$ cat src/rtl/cla_pkg.sv
// -----------------------------------------------------------------------------
// cla_pkg
// Shared definitions for the pipelined carry-lookahead adder.
//   GROUP_W / SECT_W  : nibble group width and lookahead section width
//   pg_t              : propagate/generate pair for one nibble group
//   grp_pg()          : nibble P/G from the four bit-level p/g pairs
//   bit_carries()     : carries into the four bits of a nibble, given the
//                       nibble's incoming carry (two-level expansion, no ripple)
// -----------------------------------------------------------------------------
package cla_pkg;

    localparam int GROUP_W = 4;
    localparam int SECT_W  = 16;
    localparam int NIB_PER_SECT = SECT_W / GROUP_W;

    typedef struct packed {
        logic p;
        logic g;
    } pg_t;

    function automatic pg_t grp_pg(input logic [3:0] p4, input logic [3:0] g4);
        pg_t r;
        r.p = &p4;
        r.g = g4[3]
            | (p4[3] & g4[2])
            | (p4[3] & p4[2] & g4[1])
            | (p4[3] & p4[2] & p4[1] & g4[0]);
        return r;
    endfunction

    // Only the low three bit p/g matter: bit 3's pair affects the carry out
    // of the nibble, which the lookahead unit resolves instead.
    function automatic logic [3:0] bit_carries(input logic [2:0] p3,
                                               input logic [2:0] g3,
                                               input logic       c);
        logic [3:0] r;
        r[0] = c;
        r[1] = g3[0] | (p3[0] & c);
        r[2] = g3[1] | (p3[1] & g3[0]) | (p3[1] & p3[0] & c);
        r[3] = g3[2] | (p3[2] & g3[1]) | (p3[2] & p3[1] & g3[0])
             | (p3[2] & p3[1] & p3[0] & c);
        return r;
    endfunction

endpackage

$ cat src/rtl/cla_lookahead4.sv
// -----------------------------------------------------------------------------
// cla_lookahead4
// Lookahead carry unit for one 16-bit section: turns four nibble-group P/G
// pairs and the section carry-in into the carries entering nibbles 1..3, the
// section carry-out, and the section-level group P/G.
// Ports:
//   p[3:0], g[3:0]  in   nibble group propagate / generate
//   cin             in   carry into nibble 0
//   c[3:1]          out  carries into nibbles 1..3
//   cout            out  carry out of nibble 3
//   grp_p, grp_g    out  section propagate / generate
// -----------------------------------------------------------------------------
module cla_lookahead4
    import cla_pkg::*;
(
    input  logic [3:0] p,
    input  logic [3:0] g,
    input  logic       cin,
    output logic [3:1] c,
    output logic       cout,
    output logic       grp_p,
    output logic       grp_g
);

    pg_t w_sect;

    // Nibble-level and section-level P/G share the same 4-term form.
    assign w_sect = grp_pg(p, g);
    assign grp_p  = w_sect.p;
    assign grp_g  = w_sect.g;

    assign c[1] = g[0] | (p[0] & cin);
    assign c[2] = g[1] | (p[1] & g[0]) | (p[1] & p[0] & cin);
    assign c[3] = g[2] | (p[2] & g[1]) | (p[2] & p[1] & g[0])
                | (p[2] & p[1] & p[0] & cin);
    assign cout = grp_g | (grp_p & cin);

endmodule

$ cat src/rtl/cla_pipe_adder.sv
// -----------------------------------------------------------------------------
// cla_pipe_adder
// Two-stage pipelined WIDTH-bit carry-lookahead adder with valid/ready on both
// sides. Final carry-propagate adder of the Booth-Wallace multiplier.
//   S1 registers bit p/g and carry-in; S2 resolves nibble carries with one
//   lookahead unit per 16-bit section (sections ripple combinationally) and
//   registers sum / cout / ovf.
// Parameters:
//   WIDTH      operand width, multiple of 16 in 16..64
// Ports:
//   clk, rst_n           clock, synchronous active-low reset
//   in_valid / in_ready  operand handshake
//   a, b, cin            operands and carry-in
//   sub                  subtract request (used only with CLA_PIPE_SUB_EN)
//   out_valid/out_ready  result handshake
//   sum, cout, ovf       a+b+cin mod 2^WIDTH, carry out, signed overflow
// Build option:
//   CLA_PIPE_SUB_EN  when defined, sub=1 makes the beat compute a-b
//                    (cout=1 means no borrow); otherwise sub is ignored.
// -----------------------------------------------------------------------------
module cla_pipe_adder
    import cla_pkg::*;
#(
    parameter int WIDTH = 16
) (
    input  logic             clk,
    input  logic             rst_n,
    input  logic             in_valid,
    output logic             in_ready,
    input  logic [WIDTH-1:0] a,
    input  logic [WIDTH-1:0] b,
    input  logic             cin,
    input  logic             sub,
    output logic             out_valid,
    input  logic             out_ready,
    output logic [WIDTH-1:0] sum,
    output logic             cout,
    output logic             ovf
);

    localparam int NSECT = WIDTH / SECT_W;

    logic             r_run;
    logic             r_s1_valid;
    logic [WIDTH-1:0] r_s1_p;
    logic [WIDTH-1:0] r_s1_g;
    logic             r_s1_cin;

    logic [WIDTH-1:0] w_b_eff;
    logic             w_cin_eff;
    logic             w_s2_adv;
    logic [WIDTH-1:0] w_carry;
    logic             w_cout_top;

    // ---------------- operand conditioning ----------------
`ifdef CLA_PIPE_SUB_EN
    // Two's-complement subtract: invert b and force the +1 through cin.
    assign w_b_eff   = b ^ {WIDTH{sub}};
    assign w_cin_eff = cin | sub;
`else
    logic w_unused_sub;
    assign w_b_eff      = b;
    assign w_cin_eff    = cin;
    assign w_unused_sub = sub;
`endif

    // ---------------- handshake ----------------
    // r_run keeps the input closed while reset is held and opens it on the
    // first edge after release.
    assign w_s2_adv = !out_valid | out_ready;
    assign in_ready = r_run & (!r_s1_valid | w_s2_adv);

    // ---------------- stage S1 ----------------
    always_ff @(posedge clk) begin
        if (!rst_n) begin
            r_run      <= 1'b0;
            r_s1_valid <= 1'b0;
            r_s1_p     <= '0;
            r_s1_g     <= '0;
            r_s1_cin   <= 1'b0;
        end else begin
            r_run <= 1'b1;
            if (in_ready) begin
                r_s1_valid <= in_valid;
                if (in_valid) begin
                    r_s1_p   <= a ^ w_b_eff;
                    r_s1_g   <= a & w_b_eff;
                    r_s1_cin <= w_cin_eff;
                end
            end
        end
    end

    // ---------------- stage S2 carry network ----------------
    genvar gi, gj;
    generate
        for (gi = 0; gi < NSECT; gi++) begin : g_sect
            logic       w_cin;
            logic       w_cout;
            logic [3:0] w_np;
            logic [3:0] w_ng;
            logic [3:1] w_nc_hi;
            logic [3:0] w_nc;
            // Section P/G would feed a second-level lookahead; sections
            // ripple here instead, so they are left unconsumed.
            logic       w_unused_grp_p;
            logic       w_unused_grp_g;

            // Each section has its own carry signals so the inter-section
            // chain is a plain wire-to-wire path, not a self-referencing vector.
            if (gi == 0) begin : g_first
                assign w_cin = r_s1_cin;
            end else begin : g_chain
                assign w_cin = g_sect[gi-1].w_cout;
            end

            for (gj = 0; gj < NIB_PER_SECT; gj++) begin : g_nib
                localparam int LSB = gi * SECT_W + gj * GROUP_W;
                pg_t w_pg;
                assign w_pg     = grp_pg(r_s1_p[LSB +: GROUP_W], r_s1_g[LSB +: GROUP_W]);
                assign w_np[gj] = w_pg.p;
                assign w_ng[gj] = w_pg.g;
                assign w_carry[LSB +: GROUP_W] =
                    bit_carries(r_s1_p[LSB +: 3], r_s1_g[LSB +: 3], w_nc[gj]);
            end

            cla_lookahead4 u_la (
                .p     (w_np),
                .g     (w_ng),
                .cin   (w_cin),
                .c     (w_nc_hi),
                .cout  (w_cout),
                .grp_p (w_unused_grp_p),
                .grp_g (w_unused_grp_g)
            );

            assign w_nc = {w_nc_hi, w_cin};
        end
    endgenerate

    assign w_cout_top = g_sect[NSECT-1].w_cout;

    // ---------------- stage S2 register ----------------
    always_ff @(posedge clk) begin
        if (!rst_n) begin
            out_valid <= 1'b0;
            sum       <= '0;
            cout      <= 1'b0;
            ovf       <= 1'b0;
        end else if (w_s2_adv) begin
            out_valid <= r_s1_valid;
            if (r_s1_valid) begin
                sum  <= r_s1_p ^ w_carry;
                cout <= w_cout_top;
                // Overflow: carry into the sign bit differs from carry out of it.
                ovf  <= w_cout_top ^ w_carry[WIDTH-1];
            end
        end
    end

endmodule

$ cat config.mk
export PLATFORM = asap7
export DESIGN_NAME = cla_pipe_adder
export DESIGN_NICKNAME = d
export VERILOG_FILES = /design/src/rtl/cla_pkg.sv /design/src/rtl/cla_lookahead4.sv /design/src/rtl/cla_pipe_adder.sv
export SDC_FILE = /design/constraint.sdc
export NUM_CORES = 1
export LEC_CHECK = 0
export BUFFER_PORTS_ARGS = -buffer_cell BUFx2_ASAP7_75t_R
export CAP_MARGIN = 20
export CORE_MARGIN = 1
export CORE_UTILIZATION = 60
export CORNER = BC
export DETAILED_ROUTE_END_ITERATION = 16
export PLACE_DENSITY = 0.86
export SLEW_MARGIN = 30
export SYNTH_ARGS = -nofsm -noshare
export SYNTH_HDL_FRONTEND = slang
export SYNTH_SLANG_ARGS = --single-unit
$ cat constraint.sdc
# times in ps, capacitances in fF
create_clock -name clk -period 526 [get_ports clk]
set_clock_uncertainty 20 [all_clocks]
set_input_delay 105.2 -clock clk [delete_from_list [all_inputs] [get_ports clk]]
set_output_delay 105.2 -clock clk [all_outputs]
set_load 0.5 [all_outputs]
$ cat asap7_excerpts/config.mk
# From asap7/config.mk (excerpt)
# The design's config.mk overrides what is set with ?=.
export DONT_USE_CELLS          = *x1p*_ASAP7* *xp*_ASAP7*
export DONT_USE_CELLS          += SDF* ICG*
export MIN_ROUTING_LAYER       ?= M2
export MIN_CLK_ROUTING_LAYER   ?= M4
export MAX_ROUTING_LAYER       ?= M7
$ cat asap7_excerpts/tech.lef
# From asap7/lef/asap7_tech_1x_201209.lef (excerpt)
LAYER M2
  TYPE ROUTING ;
  DIRECTION HORIZONTAL ;
  WIDTH 0.018 ;
  PITCH 0.045 0.036 ;
END M2
LAYER M3
  TYPE ROUTING ;
  DIRECTION VERTICAL ;
  PITCH 0.036 ;
  WIDTH 0.018 ;
END M3
LAYER M4
  TYPE ROUTING ;
  DIRECTION HORIZONTAL ;
  PITCH 0.048 ;
  WIDTH 0.024 ;
END M4
LAYER M5
  TYPE ROUTING ;
  DIRECTION VERTICAL ;
  PITCH 0.048 ;
  WIDTH 0.024 ;
END M5
LAYER M6
  TYPE ROUTING ;
  DIRECTION HORIZONTAL ;
  PITCH 0.064 ;
  WIDTH 0.032 ;
END M6
LAYER M7
  TYPE ROUTING ;
  DIRECTION VERTICAL ;
  PITCH 0.064 ;
  WIDTH 0.032 ;
  TYPE ROUTING ;
  DIRECTION VERTICAL ;
END M7
# From asap7/lef/asap7sc7p5t_28_R_1x_220121a.lef (excerpt)
SITE asap7sc7p5t
  CLASS CORE ;
  SIZE 0.054 BY 0.270 ;
END asap7sc7p5t
$ cat asap7_excerpts/setRC.tcl
# From asap7/setRC.tcl (excerpt)
# kohm/um and fF/um, for estimates until the routed wires are extracted.
set_layer_rc -layer M2 -resistance 4.62311E-02 -capacitance 1.84542E-01
set_layer_rc -layer M3 -resistance 3.63251E-02 -capacitance 1.53955E-01
set_layer_rc -layer M4 -resistance 2.03083E-02 -capacitance 1.89434E-01
set_layer_rc -layer M5 -resistance 1.93005E-02 -capacitance 1.71593E-01
set_layer_rc -layer M6 -resistance 1.18619E-02 -capacitance 1.76146E-01
set_layer_rc -layer M7 -resistance 1.25311E-02 -capacitance 1.47030E-01
set_wire_rc -signal -resistance 3.23151E-02 -capacitance 1.73323E-01
set_wire_rc -clock -resistance 5.13971E-02 -capacitance 1.44549E-01
$ cat asap7_excerpts/cells.lib
/* An excerpt, not the whole library; the values are those that the flow read. Cells: for some kinds
   of gate, the type with the most instances after synthesis of run 1. Some cells of the worst setup
   path after layout of run 1 are included. Delay tables are given for some arcs of that path. All
   files have the units and conditions of the first. Everything else is left out. */
/* asap7/lib/NLDM/asap7sc7p5t_INVBUF_RVT_FF_nldm_220122.lib.gz */
library (asap7sc7p5t_INVBUF_RVT_FF_nldm_211120) {
  delay_model : table_lookup;
  capacitive_load_unit (1,ff);
  leakage_power_unit : "1pW";
  time_unit : "1ps";
  voltage_unit : "1V";
  nom_temperature : 0;
  nom_voltage : 0.77;
  operating_conditions (PVT_0P77V_0C) {
    process : 1;
    temperature : 0;
    voltage : 0.77;
  }
  lu_table_template (delay_template_7x7_x1) {
    variable_1 : input_net_transition;
    variable_2 : total_output_net_capacitance;
  }
  cell (BUFx2_ASAP7_75t_R) {
    area : 0.0729;
    pin (Y) {
      direction : output;
      function : "A";
      timing () {
        related_pin : "A";
        timing_sense : positive_unate;
        timing_type : combinational;
        cell_rise (delay_template_7x7_x1) {
          index_1 ("5, 10, 20, 40, 80, 160, 320");
          index_2 ("1.44, 2.88, 5.76, 11.52, 23.04, 46.08, 92.16");
          values ( \
            "12.833, 15.1458, 19.2469, 27.0069, 42.2618, 72.6543, 133.354", \
            "14.375, 16.6819, 20.7855, 28.5441, 43.7948, 74.1835, 134.892", \
            "17.1077, 19.4002, 23.4934, 31.2509, 46.5124, 76.8973, 137.61", \
            "20.8177, 23.184, 27.2907, 35.1222, 50.3904, 80.7705, 141.482", \
            "25.6039, 28.1015, 32.3042, 40.0777, 55.4388, 85.8452, 146.558", \
            "31.6728, 34.398, 38.8072, 46.5747, 61.8341, 92.0182, 152.527", \
            "38.4882, 41.6179, 46.4592, 54.3858, 69.8277, 100.137, 160.306" \
          );
        }
      }
    }
    pin (A) {
      direction : input;
      capacitance : 0.577042;
      rise_capacitance : 0.577042;
      fall_capacitance : 0.576706;
    }
  }
  cell (INVx1_ASAP7_75t_R) {
    area : 0.04374;
    leakage_power () {
      value : 32.6162;
    }
    pin (Y) {
      direction : output;
      function : "!A";
    }
    pin (A) {
      direction : input;
      capacitance : 0.683716;
      rise_capacitance : 0.683678;
      fall_capacitance : 0.683716;
    }
  }
}
/* asap7/lib/NLDM/asap7sc7p5t_OA_RVT_FF_nldm_211120.lib.gz */
library (asap7sc7p5t_OA_RVT_FF_nldm_211120) {
  cell (OA211x2_ASAP7_75t_R) {
    area : 0.11664;
    leakage_power () {
      value : 109.87;
    }
    pin (Y) {
      direction : output;
      function : "(A1 * B * C) + (A2 * B * C)";
    }
    pin (A1) {
      direction : input;
      capacitance : 0.541166;
      rise_capacitance : 0.536639;
      fall_capacitance : 0.541166;
    }
    pin (A2) {
      direction : input;
      capacitance : 0.570419;
      rise_capacitance : 0.570067;
      fall_capacitance : 0.570419;
    }
    pin (B) {
      direction : input;
      capacitance : 0.437017;
      rise_capacitance : 0.437017;
      fall_capacitance : 0.430291;
    }
    pin (C) {
      direction : input;
      capacitance : 0.447261;
      rise_capacitance : 0.447261;
      fall_capacitance : 0.439142;
    }
  }
}
/* asap7/lib/NLDM/asap7sc7p5t_SIMPLE_RVT_FF_nldm_211120.lib.gz */
library (asap7sc7p5t_SIMPLE_RVT_FF_nldm_250407) {
  lu_table_template (delay_template_7x7) {
    variable_1 : input_net_transition;
    variable_2 : total_output_net_capacitance;
  }
  cell (NAND2x1_ASAP7_75t_R) {
    area : 0.08748;
    cell_leakage_power : 73.0228;
    leakage_power () {
      value : 73.0228;
    }
    pin (Y) {
      direction : output;
      function : "(!A) + (!B)";
    }
    pin (A) {
      direction : input;
      capacitance : 1.07898;
      rise_capacitance : 1.07898;
      fall_capacitance : 1.04531;
    }
    pin (B) {
      direction : input;
      capacitance : 1.08055;
      rise_capacitance : 1.07894;
      fall_capacitance : 1.08055;
    }
  }
  cell (NOR2x1_ASAP7_75t_R) {
    area : 0.08748;
    pin (Y) {
      direction : output;
      function : "(!A * !B)";
      timing () {
        related_pin : "B";
        timing_sense : negative_unate;
        timing_type : combinational;
        cell_fall (delay_template_7x7) {
          index_1 ("5, 10, 20, 40, 80, 160, 320");
          index_2 ("0.72, 1.44, 2.88, 5.76, 11.52, 23.04, 46.08");
          values ( \
            "5.76459, 7.58798, 11.061, 17.8188, 31.1867, 57.8425, 111.108", \
            "7.09374, 9.07232, 12.5792, 19.3799, 32.7821, 59.4597, 112.744", \
            "8.81029, 11.4265, 15.6103, 22.5113, 35.9617, 62.696, 115.993", \
            "11.1162, 14.5169, 20.0074, 28.5541, 42.3803, 69.1332, 122.453", \
            "14.1667, 18.6409, 25.8586, 37.1815, 54.4579, 82.1005, 135.469", \
            "18.2503, 24.149, 33.5791, 48.4299, 71.3225, 106.142, 161.47", \
            "23.5388, 31.4111, 43.8414, 63.4648, 93.5587, 139.744, 209.659" \
          );
        }
      }
    }
    pin (A) {
      direction : input;
      capacitance : 1.08944;
      rise_capacitance : 1.05275;
      fall_capacitance : 1.08944;
    }
    pin (B) {
      direction : input;
      capacitance : 1.10419;
      rise_capacitance : 1.10419;
      fall_capacitance : 1.10223;
    }
  }
  cell (XOR2x2_ASAP7_75t_R) {
    area : 0.16038;
    cell_leakage_power : 157.72;
    leakage_power () {
      value : 157.72;
    }
    pin (Y) {
      direction : output;
      function : "(A * !B) + (!A * B)";
    }
    pin (A) {
      direction : input;
      capacitance : 0.995826;
      rise_capacitance : 0.918719;
      fall_capacitance : 0.995826;
    }
    pin (B) {
      direction : input;
      capacitance : 1.08174;
      rise_capacitance : 1.08174;
      fall_capacitance : 1.0752;
    }
  }
}
/* asap7/lib/NLDM/asap7sc7p5t_SEQ_RVT_FF_nldm_220123.lib */
library (asap7sc7p5t_SEQ_RVT_FF_nldm_220123) {
  cell (DFFHQNx1_ASAP7_75t_R) {
    area : 0.2916;
    leakage_power () {
      value : 150.698;
    }
    pin (QN) {
      direction : output;
      function : "IQN";
    }
    pin (CLK) {
      direction : input;
      capacitance : 0.52201;
      rise_capacitance : 0.517449;
      fall_capacitance : 0.52201;
    }
    pin (D) {
      direction : input;
      capacitance : 0.62135;
      rise_capacitance : 0.62135;
      fall_capacitance : 0.619256;
    }
    ff (IQN,IQNN) {
      clocked_on : "CLK";
      next_state : "!D";
    }
  }
}
### Cells and area after synthesis of run 1, for the excerpt's cell types

Cells by type
* DFFHQNx1: count 54, area 15.746 µm²
* OA211x2: count 38, area 4.432 µm²
* NAND2x1: count 37, area 3.237 µm²
* XOR2x2: count 31, area 4.972 µm²
* INVx1: count 20, area 0.875 µm²
* NOR2x1: count 19, area 1.662 µm²
* BUFx2: count 16, area 1.166 µm²
* types not in the excerpt (15): count 83, area 8.427 µm²
* total: count 298, area 40.518 µm²

### Slew, load and delay along the final worst setup path of run 1

With extracted wires. A load is pins plus wire; the timer also models wire resistance, so a delay can differ from the table's value at that load.

* kind: input-to-output
* arrival at the input port: 105.2 ps

Arc by arc
* BUFx2: pins A -> Y, edges rise -> rise, input wire delay 0.0 ps, input transition 0.1 ps, fanout 1, load 1.15 fF, arc delay 10.8 ps
* NOR2x1: pins B -> Y, edges rise -> fall, input wire delay 0.1 ps, input transition 6.7 ps, fanout 3, load 2.65 fF, arc delay 10.9 ps
* AOI21x1: pins A2 -> Y, edges fall -> rise, input wire delay 0.3 ps, input transition 19.9 ps, fanout 4, load 3.83 fF, arc delay 19.0 ps
* BUFx2: pins A -> Y, edges rise -> rise, input wire delay 0.4 ps, input transition 28.8 ps, fanout 1, load 0.60 fF, arc delay 17.4 ps

* arrival: 164.2 ps
* data required time: 400.8 ps
* path slack: 236.6 ps

==> results by group, run 1 <==
Outcome
  • Status: complete, no violations

Clocking
  • # Post-CTS Setup Buffers: 0
  • Num CTS Buffers: 5
  • Maximum clock path buffer count: 2
  • Clock transition at the registers of the reported paths: 34 ps
  • Hold_buf cts: 0
  • Clk root buf: BUFx2
  • H-tree lvl count: 2
  • CTS tree: done
  • Cts repair resizes: 0
  • Clock sink count: 54
  • Worst-skew pair later-pin latency: around 42 ps

Min path
  • Hold Path Class: reg2reg

Setup path
  • Crit Path Class: in2out
  • CP cell instances: BUFx2, NOR2x1, AOI21x1, BUFx2
  • Crit-path max FO: 4
  • CP top delay family: buffers and inverters
  • Cell mode on critical path: BUFx2
  • Slowest CP cell: AOI21x1
  • Data arrival, critical path: 164 ps
  • CP required: 401 ps
  • CP Capture Type: output port
  • Worst Path Buf+Inv: 2
  • Crit-path max cell delay: roughly 19 ps
  • Type of origin of the critical path: primary input

Synthesis
  • Adder-cell share of the synthesized area: 0
  • YS warnings: 1
  • Post-synthesis simple-gate area fraction: 0.207
  • Mean Syn Cell Area: 0.136 um^2
  • Post-Syn Instances: 298
  • Sequential area share after synthesis: 0.389
  • Netlist Area Pre-Place: 40.5 um^2
  • #FFs+latches synth: 54
  • Complex-gate fraction of the synthesized area: 0.228
  • Synth cell types: 22
  • Largest family of logic cells by synthesized area: compound AO/OA/AOI/OAI gates
  • Syn Nets: between 300 and 400
  • Xor/xnor cell area share of the yosys netlist: 0.127

Layout
  • Most common cell after layout, fill and taps aside: BUFx2
  • Fin nets: 383
  • Util after Layout: 0.696
  • Most frequent cells in the layout: 62 x BUFx2, 54 x DFFHQNx1, 38 x OA21x2, 38 x OA211x2, 37 x NAND2x1
  • Layout cell share with drive strength beyond 1: 0.538
  • Area grow syn2layout: 13.5%
  • # diodes: 0

STA
  • Worst rel slew slack: 0.349
  • Sum Neg Setup Slack: 0 ps
  • Tcrit/Tclk final: 0.550
  • Max Slew Vio Count: 0
  • Worst hold slack: 35.8 ps
  • Minimum clock period: 289 ps
  • Worst slew pin tran: 208 ps
  • Hold Fails Final Rpt: 0
  • RSZ-0062 raised after global routing: no
  • Fmax: 3460 MHz
  • Setup Viol. Count Final: 0

Drt
  • DRC Markers: 0
  • Via-to-Cell Ratio: between 6 and 7
  • Final ANT Viol Nets: 0
  • Drt total wl: 625 um
  • Vias: 2611
  • Initial DRC count: 76
  • WL/cell: 1.54 um
  • Detailed Routing Iterations Pass 1: 4

Placed design
  • HPWL Detailed: 465 um
  • I/O Buffers: 56
  • Final estimated routing congestion in global placement: 0.515

Global routing
  • Global-route usage over all layers: 0.0756
  • First-pass GRT wire length: about 1000 um
  • Largest net degree at the start of global routing: 55
  • Vias in the first global route: 2521
  • Total grt overflow: 0

Floorplanning
  • Initial Util: 0.613
  • Die Wd: 10.2 um
  • # rows: 30
  • Die area: 104 um^2
  • Number of top-level pins: 58
  • DIE HEIGHT: 10.2 um
  • Core area: 66.0 um^2

Run
  • Max cap viols: 0

Power and ir drop
  • Power Dens Cells: 6960 nW/um^2
  • Peak VDD IR: about 1.7 mV
  • Leak: ~30 nW
[cell usage after synthesis]
master / n / area, um^2
OR4x1: 3 / 0.306
OA21x2: 38 / 3.88
AOI21x1: 1 / 0.117
OR2x4: 1 / 0.117
AND2x2: 2 / 0.175
AND3x1: 16 / 1.40
XNOR2x2: 1 / 0.160
XOR2x2: 31 / 4.97
NOR3x1: 1 / 0.160
OAI22x1: 1 / 0.146
INVx1: 20 / 0.875
BUFx2: 16 / 1.17
DFFHQNx1: 54 / 15.7
NOR2x1: 19 / 1.66
OR2x2: 9 / 0.787
NAND2x1: 37 / 3.24
OA211x2: 38 / 4.43
OA221x2: 1 / 0.233
AO21x1: 1 / 0.0875
OR3x1: 6 / 0.525
OA31x2: 1 / 0.219
OAI21x1: 1 / 0.117
[registers in the layout, indices dropped and copies added, names as in the netlist]
| name | cells |
|---|---|
| cout | 1 |
| g_sect.w_cin | 1 |
| ovf | 1 |
| r_run | 1 |
| sum | 16 |
| r_s1_g | 16 |
| r_s1_p | 16 |
| out_valid | 1 |
| r_s1_valid | 1 |
[metal layers]
layer / vias up / GRT usage / routed length, um
M6: 0 / 0 / 0
M4: 28 / 0.0264 / 57
M1: 1104 / - / -
M7: - / 0 / 0
M3: 122 / 0.148 / 296
M5: 0 / 0.0213 / 23
M2: 1357 / 0.173 / 247
[worst reg2reg max path, delay by kind of cell (launching register included)]
| family | cells | stage delay (ps) |
|---|---|---|
| DFF | 1 | 47 |
| and+or+nand+nor | 1 | 89 |
| buffers and inverters | 1 | 14 |
| AOI/OAI and AO/OA | 2 | 72 |
[worst paths after layout]
check                   from          to  slack (ps)  depth (start not counted)
setup / recovery   out_ready    in_ready         237                          4
hold / removal     r_s1_g[0]   r_s1_g[0]          36                          2
setup reg to reg  r_s1_valid  r_s1_p[10]         275                          4
hold reg to reg    r_s1_g[0]   r_s1_g[0]          36                          2
[cell families after synthesis]
family / after synthesis
xor gates and xnor gates: 32
buffers and inverters: 36
and+or+nand+nor: 94
AOI/OAI and AO/OA: 82
DFF: 54
[per-stage QoR]
stage | cells | cell area, um^2 | power [mW] | worst slack, ps
floorplan | 298 | 40.5 | 0.230 | 270
global placement | 398 | 45.2 | 0.244 | 210
detailed placement | 398 | 45.2 | 0.245 | 209
CTS | 406 | 46.0 | 0.321 | 236
global route | 406 | 46.0 | 0.328 | 234
finish | 406 | 46.0 | 0.320 | 237
[final cells by class]
class | count | area, um^2
inverter | 20 | 0.875
multi-input combinational | 208 | 22.7
tap | 60 | 1.75
clock buffer | 8 | 0.787
timing repair buffer | 56 | 4.08
sequential | 54 | 15.7
fill | 370 | 20.1
[power breakdown]
group	leakage (nW)	switching [mW]	internal (mW)
Sequential	8.79	0.0102	0.166
Combinational	21.0	0.0243	0.0394
Clock	0.576	0.0471	0.0330
(Power assumes the default switching activity.)
==> inputs of run 2 (changes only) <==
--- a/config.mk
+++ b/config.mk
@@ -8,10 +8,10 @@
 export BUFFER_PORTS_ARGS = -buffer_cell BUFx2_ASAP7_75t_R
 export CAP_MARGIN = 20
 export CORE_MARGIN = 1
-export CORE_UTILIZATION = 60
+export CORE_UTILIZATION = 56
 export CORNER = BC
 export DETAILED_ROUTE_END_ITERATION = 16
-export PLACE_DENSITY = 0.86
+export PLACE_DENSITY = 0.81
 export SLEW_MARGIN = 30
 export SYNTH_ARGS = -nofsm -noshare
 export SYNTH_HDL_FRONTEND = slang
==> constraint.sdc (replaced) <==
# times in ps, capacitances in fF
create_clock -name clk -period 270 [get_ports clk]
set_clock_uncertainty 20 [all_clocks]
set_input_delay 54 -clock clk [delete_from_list [all_inputs] [get_ports clk]]
set_output_delay 54 -clock clk [all_outputs]
set_load 0.5 [all_outputs]
==> run 2 against run 1 <==
  * Global-route usage fell by 0.32 points
  * Routed wire length rose by 1.1%
  * Largest cell class unchanged
  * Critical endpoint is now sum[12]
  * Power rose by 110%
==> results by group, run 2 (synthesized netlist as in run 1, its figures left out) <==
Outcome
  • Status: complete, no violations

Clocking
  • Clock transition at the registers of the reported paths: 36 ps (about the same)
  • Maximum clock path buffer count: 2 (unchanged)
  • Num CTS Buffers: 5 (unchanged)
  • H-tree lvl count: 2 (unchanged)
  • Clock sink count: 54 (unchanged)
  • Worst-skew pair later-pin latency: 43 ps (about the same)
  • Cts repair resizes: 0 (unchanged)
  • # Post-CTS Setup Buffers: 0 (unchanged)
  • Clk root buf: BUFx2
  • Hold_buf cts: 0 (unchanged)
  • CTS tree: done

Run
  • Max cap viols: 0 (unchanged)

Drt
  • Wire length on M4: 38 um (-33%)
  • M3 Wirelength: 283 um (-4.4%)
  • M2 wire length: 276 um (+12%)
  • Initial DRC count: 55 (-28%)
  • Detailed Routing Iterations Pass 1: 4 (unchanged)
  • Drt total wl: 632 um (+1.1%)
  • Via-to-Cell Ratio: 6.48 (+0.75%)
  • Vias: 2676 (+2.5%)
  • Final ANT Viol Nets: 0 (unchanged)
  • WL/cell: 1.53 um (-0.59%)
  • DRC Markers: 0 (unchanged)

Setup path
  • Data arrival, critical path: 253 ps (+89 ps)
  • FF-to-FF End: sum[12]
  • CP Capture Type: flop
  • R2R cell count: 6 (+2)
  • Reg2Reg Setup Slack: 30 ps (-244 ps)
  • Crit-path max FO: 5 (+1)
  • Crit Path Class: reg2reg
  • CP required: 283 ps (-117 ps)
  • Type of origin of the critical path: flop
  • Reg-to-Reg Start: r_s1_p[2]

STA
  • Hold Fails Final Rpt: 0 (unchanged)
  • Sum Neg Setup Slack: 0 ps (unchanged)
  • RSZ-0062 raised after global routing: no
  • Tcrit/Tclk final: 0.888
  • Max Slew Vio Count: 0 (unchanged)
  • Minimum clock period: roughly 240 ps
  • Worst slew pin tran: 135 ps (-73.2 ps)
  • Worst rel slew slack: 0.578 (+0.229)
  • Fmax: between 4000 and 5000 MHz
  • Setup Viol. Count Final: 0 (unchanged)

Layout
  • Area grow syn2layout: 15.6%
  • Regs by FF count: r_s1_g: 16 flops, r_s1_p: 16 flops, sum: 16 flops
  • Fin nets: 388 (+1.3%)
  • Register area: 15.7 um^2 (unchanged)
  • # diodes: 0 (unchanged)
  • Filler Cell Count: 397 (+7.3%)
  • Most common cell after layout, fill and taps aside: BUFx2
  • Multi-input gate area: 22.7 um^2 (unchanged)
  • Design Area, Final: 46.8 um^2 (+1.9%)
  • Layout cell share with drive strength beyond 1: 0.544 (+0.00659)
  • Util after Layout: 0.660 (-0.0361)
  • Most frequent cells in the layout: 61 x BUFx2, 54 x DFFHQNx1, 38 x OA21x2, 38 x OA211x2, 37 x NAND2x1

Power and ir drop
  • Power Dens Cells: 14400 nW/um^2 (+110%)
  • Leak: 31.2 nW (+2.8%)
  • Peak VDD IR: 3.56 mV (+100%)

Floorplanning
  • Number of top-level pins: 58 (unchanged)
  • Initial Util: 0.571 (-0.0425)
  • Die area: 110 um^2 (+5.7%)
  • Core area: 71.0 um^2 (+7.4%)
  • # rows: 31 (+3.3%)
  • Die Wd: 10.5 um (+2.8%)
  • DIE HEIGHT: 10.5 um (+2.8%)

Placed design
  • I/O Buffers: 56 (unchanged)
  • Placed Area: 45.7 um^2 (+1.1%)
  • Final estimated routing congestion in global placement: 0.516 (+0.25%)
  • HPWL Detailed: 474 um (+1.8%)

Min path
  • Hold Path Class: in2reg
  • Worst hold start: cin
  • Hold path cells: 2 (unchanged)
  • Hold EP: g_sect[0].w_cin

Global routing
  • Largest net degree at the start of global routing: 55 (unchanged)
  • Global-route usage over all layers: 0.0724 (-0.00319)
  • First-pass GRT wire length: 1060 um (+2.7%)
  • Vias in the first global route: 2539 (+0.71%)
  • Total grt overflow: 0 (unchanged)
run 2: metal layers:
metal | part of all wire | track usage | vias to the layer above
M6 | 0 | 0 | 0
M5 | 0.052 | 0.0317 | 0
M4 | 0.060 | 0.0191 | 33
M3 | 0.45 | 0.132 | 110
M1 | - | - | 1114
M2 | 0.44 | 0.172 | 1419
M7 | 0 | 0 | -
run 2: worst max-delay path by stage:
| stage | startpoint | to | slack (ps) | depth (start not counted) |
|---|---|---|---|---|
| 2_1_floorplan | r_s1_p[2] | sum[12] | 42 | 6 |
| 3_3_place_gp | r_s1_p[2] | sum[12] | 37 | 6 |
| 4_1_cts | r_s1_p[2] | sum[12] | 31 | 6 |
| 5_1_grt | r_s1_p[2] | sum[12] | 27 | 6 |
| 3_5_place_dp | r_s1_p[2] | sum[12] | 35 | 6 |
| 6_report | r_s1_p[2] | sum[12] | 30 | 6 |
run 2: area by class of cell:
type	instances	share of cell area
Clock buffer	8	0.0246
Tap cell	62	0.0386
Sequential cell	54	0.336
Inverter	20	0.0187
Timing Repair Buffer	61	0.0965
Multi-Input combinational cell	208	0.485
run 2: per-stage QoR:
stage	total power, mW	std cells	hold WS [ps]	setup slack [ps]
finish	0.673	413	9.13	30.3
global route	0.689	413	7.07	26.5
CTS	0.675	413	8.39	31.5
detailed placement	0.479	405	33.3	34.6
global placement	0.477	405	33.3	36.5
floorplan	0.448	298	24.8	41.5
run 2: power breakdown:
group          switching [mW]  total, mW  internal [mW]  leakage [nW]
combinational          0.0486      0.126         0.0771          21.5
sequential             0.0191      0.342          0.323          8.79
clock                  0.0961      0.205          0.109         0.989
run 2: critical path: stages (launching register included):
cell	delay [ps]
DFFHQNx1	54
OA21x2	24
OA221x2	33
OA211x2	31
OR2x4	25
XOR2x2	23
OA211x2	18
==> inputs of run 3 (changes only) <==
--- a/config.mk
+++ b/config.mk
@@ -8,10 +8,9 @@
 export BUFFER_PORTS_ARGS = -buffer_cell BUFx2_ASAP7_75t_R
 export CAP_MARGIN = 20
 export CORE_MARGIN = 1
-export CORE_UTILIZATION = 56
+export CORE_UTILIZATION = 30
 export CORNER = BC
 export DETAILED_ROUTE_END_ITERATION = 16
-export PLACE_DENSITY = 0.81
 export SLEW_MARGIN = 30
 export SYNTH_ARGS = -nofsm -noshare
 export SYNTH_HDL_FRONTEND = slang
==> run 3 against run 2 <==
  * Sequential share of layout area shrank 0.17 points
  * Setup slack gained 5.3 ps
  * Cell count grew 5.1%
  * Power shrank 7.5%
  * Non-clock buffer count shrank 1
  * Register-to-register slack gained 5 ps
  * Hold slack lost 1.1 ps
  * Combinational power is essentially flat
  * Sequential power is essentially flat
  * Largest cell class unchanged
==> results by group, run 3 (synthesized netlist as in run 1, its figures left out) <==
Outcome
  • Status: complete, no violations

Global routing
  • Global-route usage over all layers: 0.0461 (-0.0262)
  • Total grt overflow: 0 (unchanged)
  • First-pass GRT wire length: 1110 um (+4.8%)
  • Largest net degree at the start of global routing: 55 (unchanged)
  • Vias in the first global route: 2532 (-0.28%)

STA
  • Minimum clock period: 234 ps (-5.28 ps)
  • Tcrit/Tclk final: 0.868 (-0.0195)
  • Worst rel slew slack: 0.612 (+0.0344)
  • Hold Fails Final Rpt: 0 (unchanged)
  • Max Slew Vio Count: 0 (unchanged)
  • Sum Neg Setup Slack: 0 ps (unchanged)
  • Worst hold slack: 7.99 ps (-1.15 ps)
  • Worst slew pin tran: 124 ps (-11.0 ps)
  • Setup Viol. Count Final: 0 (unchanged)
  • Fmax: 4270 MHz (+2.3%)
  • RSZ-0062 raised after global routing: no

Drt
  • DRC Markers: 0 (unchanged)
  • Initial DRC count: 49 (-11%)
  • Detailed Routing Iterations Pass 1: 4 (unchanged)
  • WL/cell: 1.58 um (+3.1%)
  • Vias: 2641 (-1.3%)
  • Via-to-Cell Ratio: 6.09 (-6.1%)
  • Drt total wl: 685 um (+8.4%)
  • Final ANT Viol Nets: 0 (unchanged)

Layout
  • # diodes: 0 (unchanged)
  • Most common cell after layout, fill and taps aside: BUFx2
  • Layout cell share with drive strength beyond 1: 0.543 (-0.00130)
  • Area grow syn2layout: 16.2%
  • Regs by FF count: r_s1_g: 16 flops, r_s1_p: 16 flops, sum: 16 flops
  • Design Area, Final: 47.1 um^2 (+0.50%)
  • Fin nets: 387 (-0.26%)
  • Util after Layout: 0.359 (-0.301)
  • Most frequent cells in the layout: 56 x BUFx2, 54 x DFFHQNx1, 38 x OA21x2, 38 x OA211x2, 37 x NAND2x1

Clocking
  • Worst-skew pair later-pin latency: 45 ps (+2 ps)
  • CTS tree: done
  • Clock sink count: 54 (unchanged)
  • Cts repair resizes: 0 (unchanged)
  • Hold_buf cts: 0 (unchanged)
  • Num CTS Buffers: 5 (unchanged)
  • Clock transition at the registers of the reported paths: 22 ps (-14 ps)
  • H-tree lvl count: 2 (unchanged)
  • # Post-CTS Setup Buffers: 0 (unchanged)
  • Maximum clock path buffer count: 2 (unchanged)
  • Clk root buf: BUFx4

Floorplanning
  • # rows: 42 (+35%)
  • Number of top-level pins: 58 (unchanged)
  • Initial Util: 0.309 (-0.262)
  • Die area: 186 um^2 (+68%)
  • DIE HEIGHT: 13.6 um (+30%)
  • Core area: 131 um^2 (+85%)
  • Die Wd: 13.6 um (+30%)

Min path
  • Hold Path Class: in2reg

Power and ir drop
  • Peak VDD IR: 3.01 mV (-15%)
  • Leak: 30.8 nW (-1.4%)
  • Pwr Total: 0.622 mW (-7.5%)
  • Power Dens Cells: 13200 nW/um^2 (-8.0%)

Setup path
  • Crit-path max FO: 5 (unchanged)
  • Crit Path Class: reg2reg
  • CP Capture Type: flop
  • Type of origin of the critical path: flop
  • Cell mode on critical path: OA211x2
  • Data arrival, critical path: 251 ps (-2 ps)
  • CP required: 286 ps (+3 ps)
  • Crit-path max cell delay: 51 ps (-3 ps)
  • CP cell instances: OA21x2, OA221x2, OA211x2, OR2x4, XOR2x2, OA211x2
  • Slowest CP cell: DFFHQNx1

Placed design
  • Final estimated routing congestion in global placement: 0.517 (+0.27%)
  • Placed Area: 46.3 um^2 (+1.3%)
  • HPWL Detailed: 515 um (+8.6%)
  • I/O Buffers: 56 (unchanged)

Run
  • Max cap viols: 0 (unchanged)
## run 3: cell types whose count changed in the layout (fill, tap and decap cells not counted), sizes merged
cell	delta
INV	+2
BUF	-3
## run 3: layer usage
| layer | track usage | up-vias | wire (um) |
|---|---|---|---|
| M1 | - | 1112 | - |
| M2 | 0.104 | 1403 | 297 |
| M3 | 0.0825 | 89 | 300 |
| M4 | 0.0177 | 37 | 45 |
| M5 | 0.0229 | 0 | 42 |
| M6 | 0 | 0 | 0 |
| M7 | 0 | - | 0 |
## run 3: final timing paths
path / slack (ps) / depth (start not counted) / from / endpoint
max reg2reg: 36 / 6 / r_s1_p[2] / sum[12]
min: 8 / 2 / cin / g_sect[0].w_cin
min reg2reg: 34 / 2 / r_s1_g[0] / r_s1_g[0]
max: 36 / 6 / r_s1_p[2] / sum[12]
## run 3: cell type report
type                    count  area (um^2)
inverters                  20        0.875
clock inverters             2        0.146
clock buffers               6        0.627
repair buffers             60         4.49
flip-flops and latches     54         15.7
well taps                  84         2.45
multi-input cells         208         22.7
fillers                   661         84.0
## run 3: stage by stage
step                      instances  setup WS (ps)
after detailed placement        426           34.8
after CTS                       434           36.8
after global placement          426           36.0
final                           434           35.6
after global routing            434           32.3
after floorplan                 298           41.5
## run 3: power breakdown
part / total (mW) / switching, mW / internal [mW]
Sequential: 0.341 / 0.0189 / 0.322
Combinational: 0.126 / 0.0486 / 0.0773
Clock: 0.155 / 0.0972 / 0.0578
## run 3: critical path: cells and delay by family (launching register included)
kind             cells  cell delay (ps)
AO/OA/AOI/OAI        4              106
flip-flops           1               51
XOR/XNOR             1               23
AND/OR/NAND/NOR      1               25
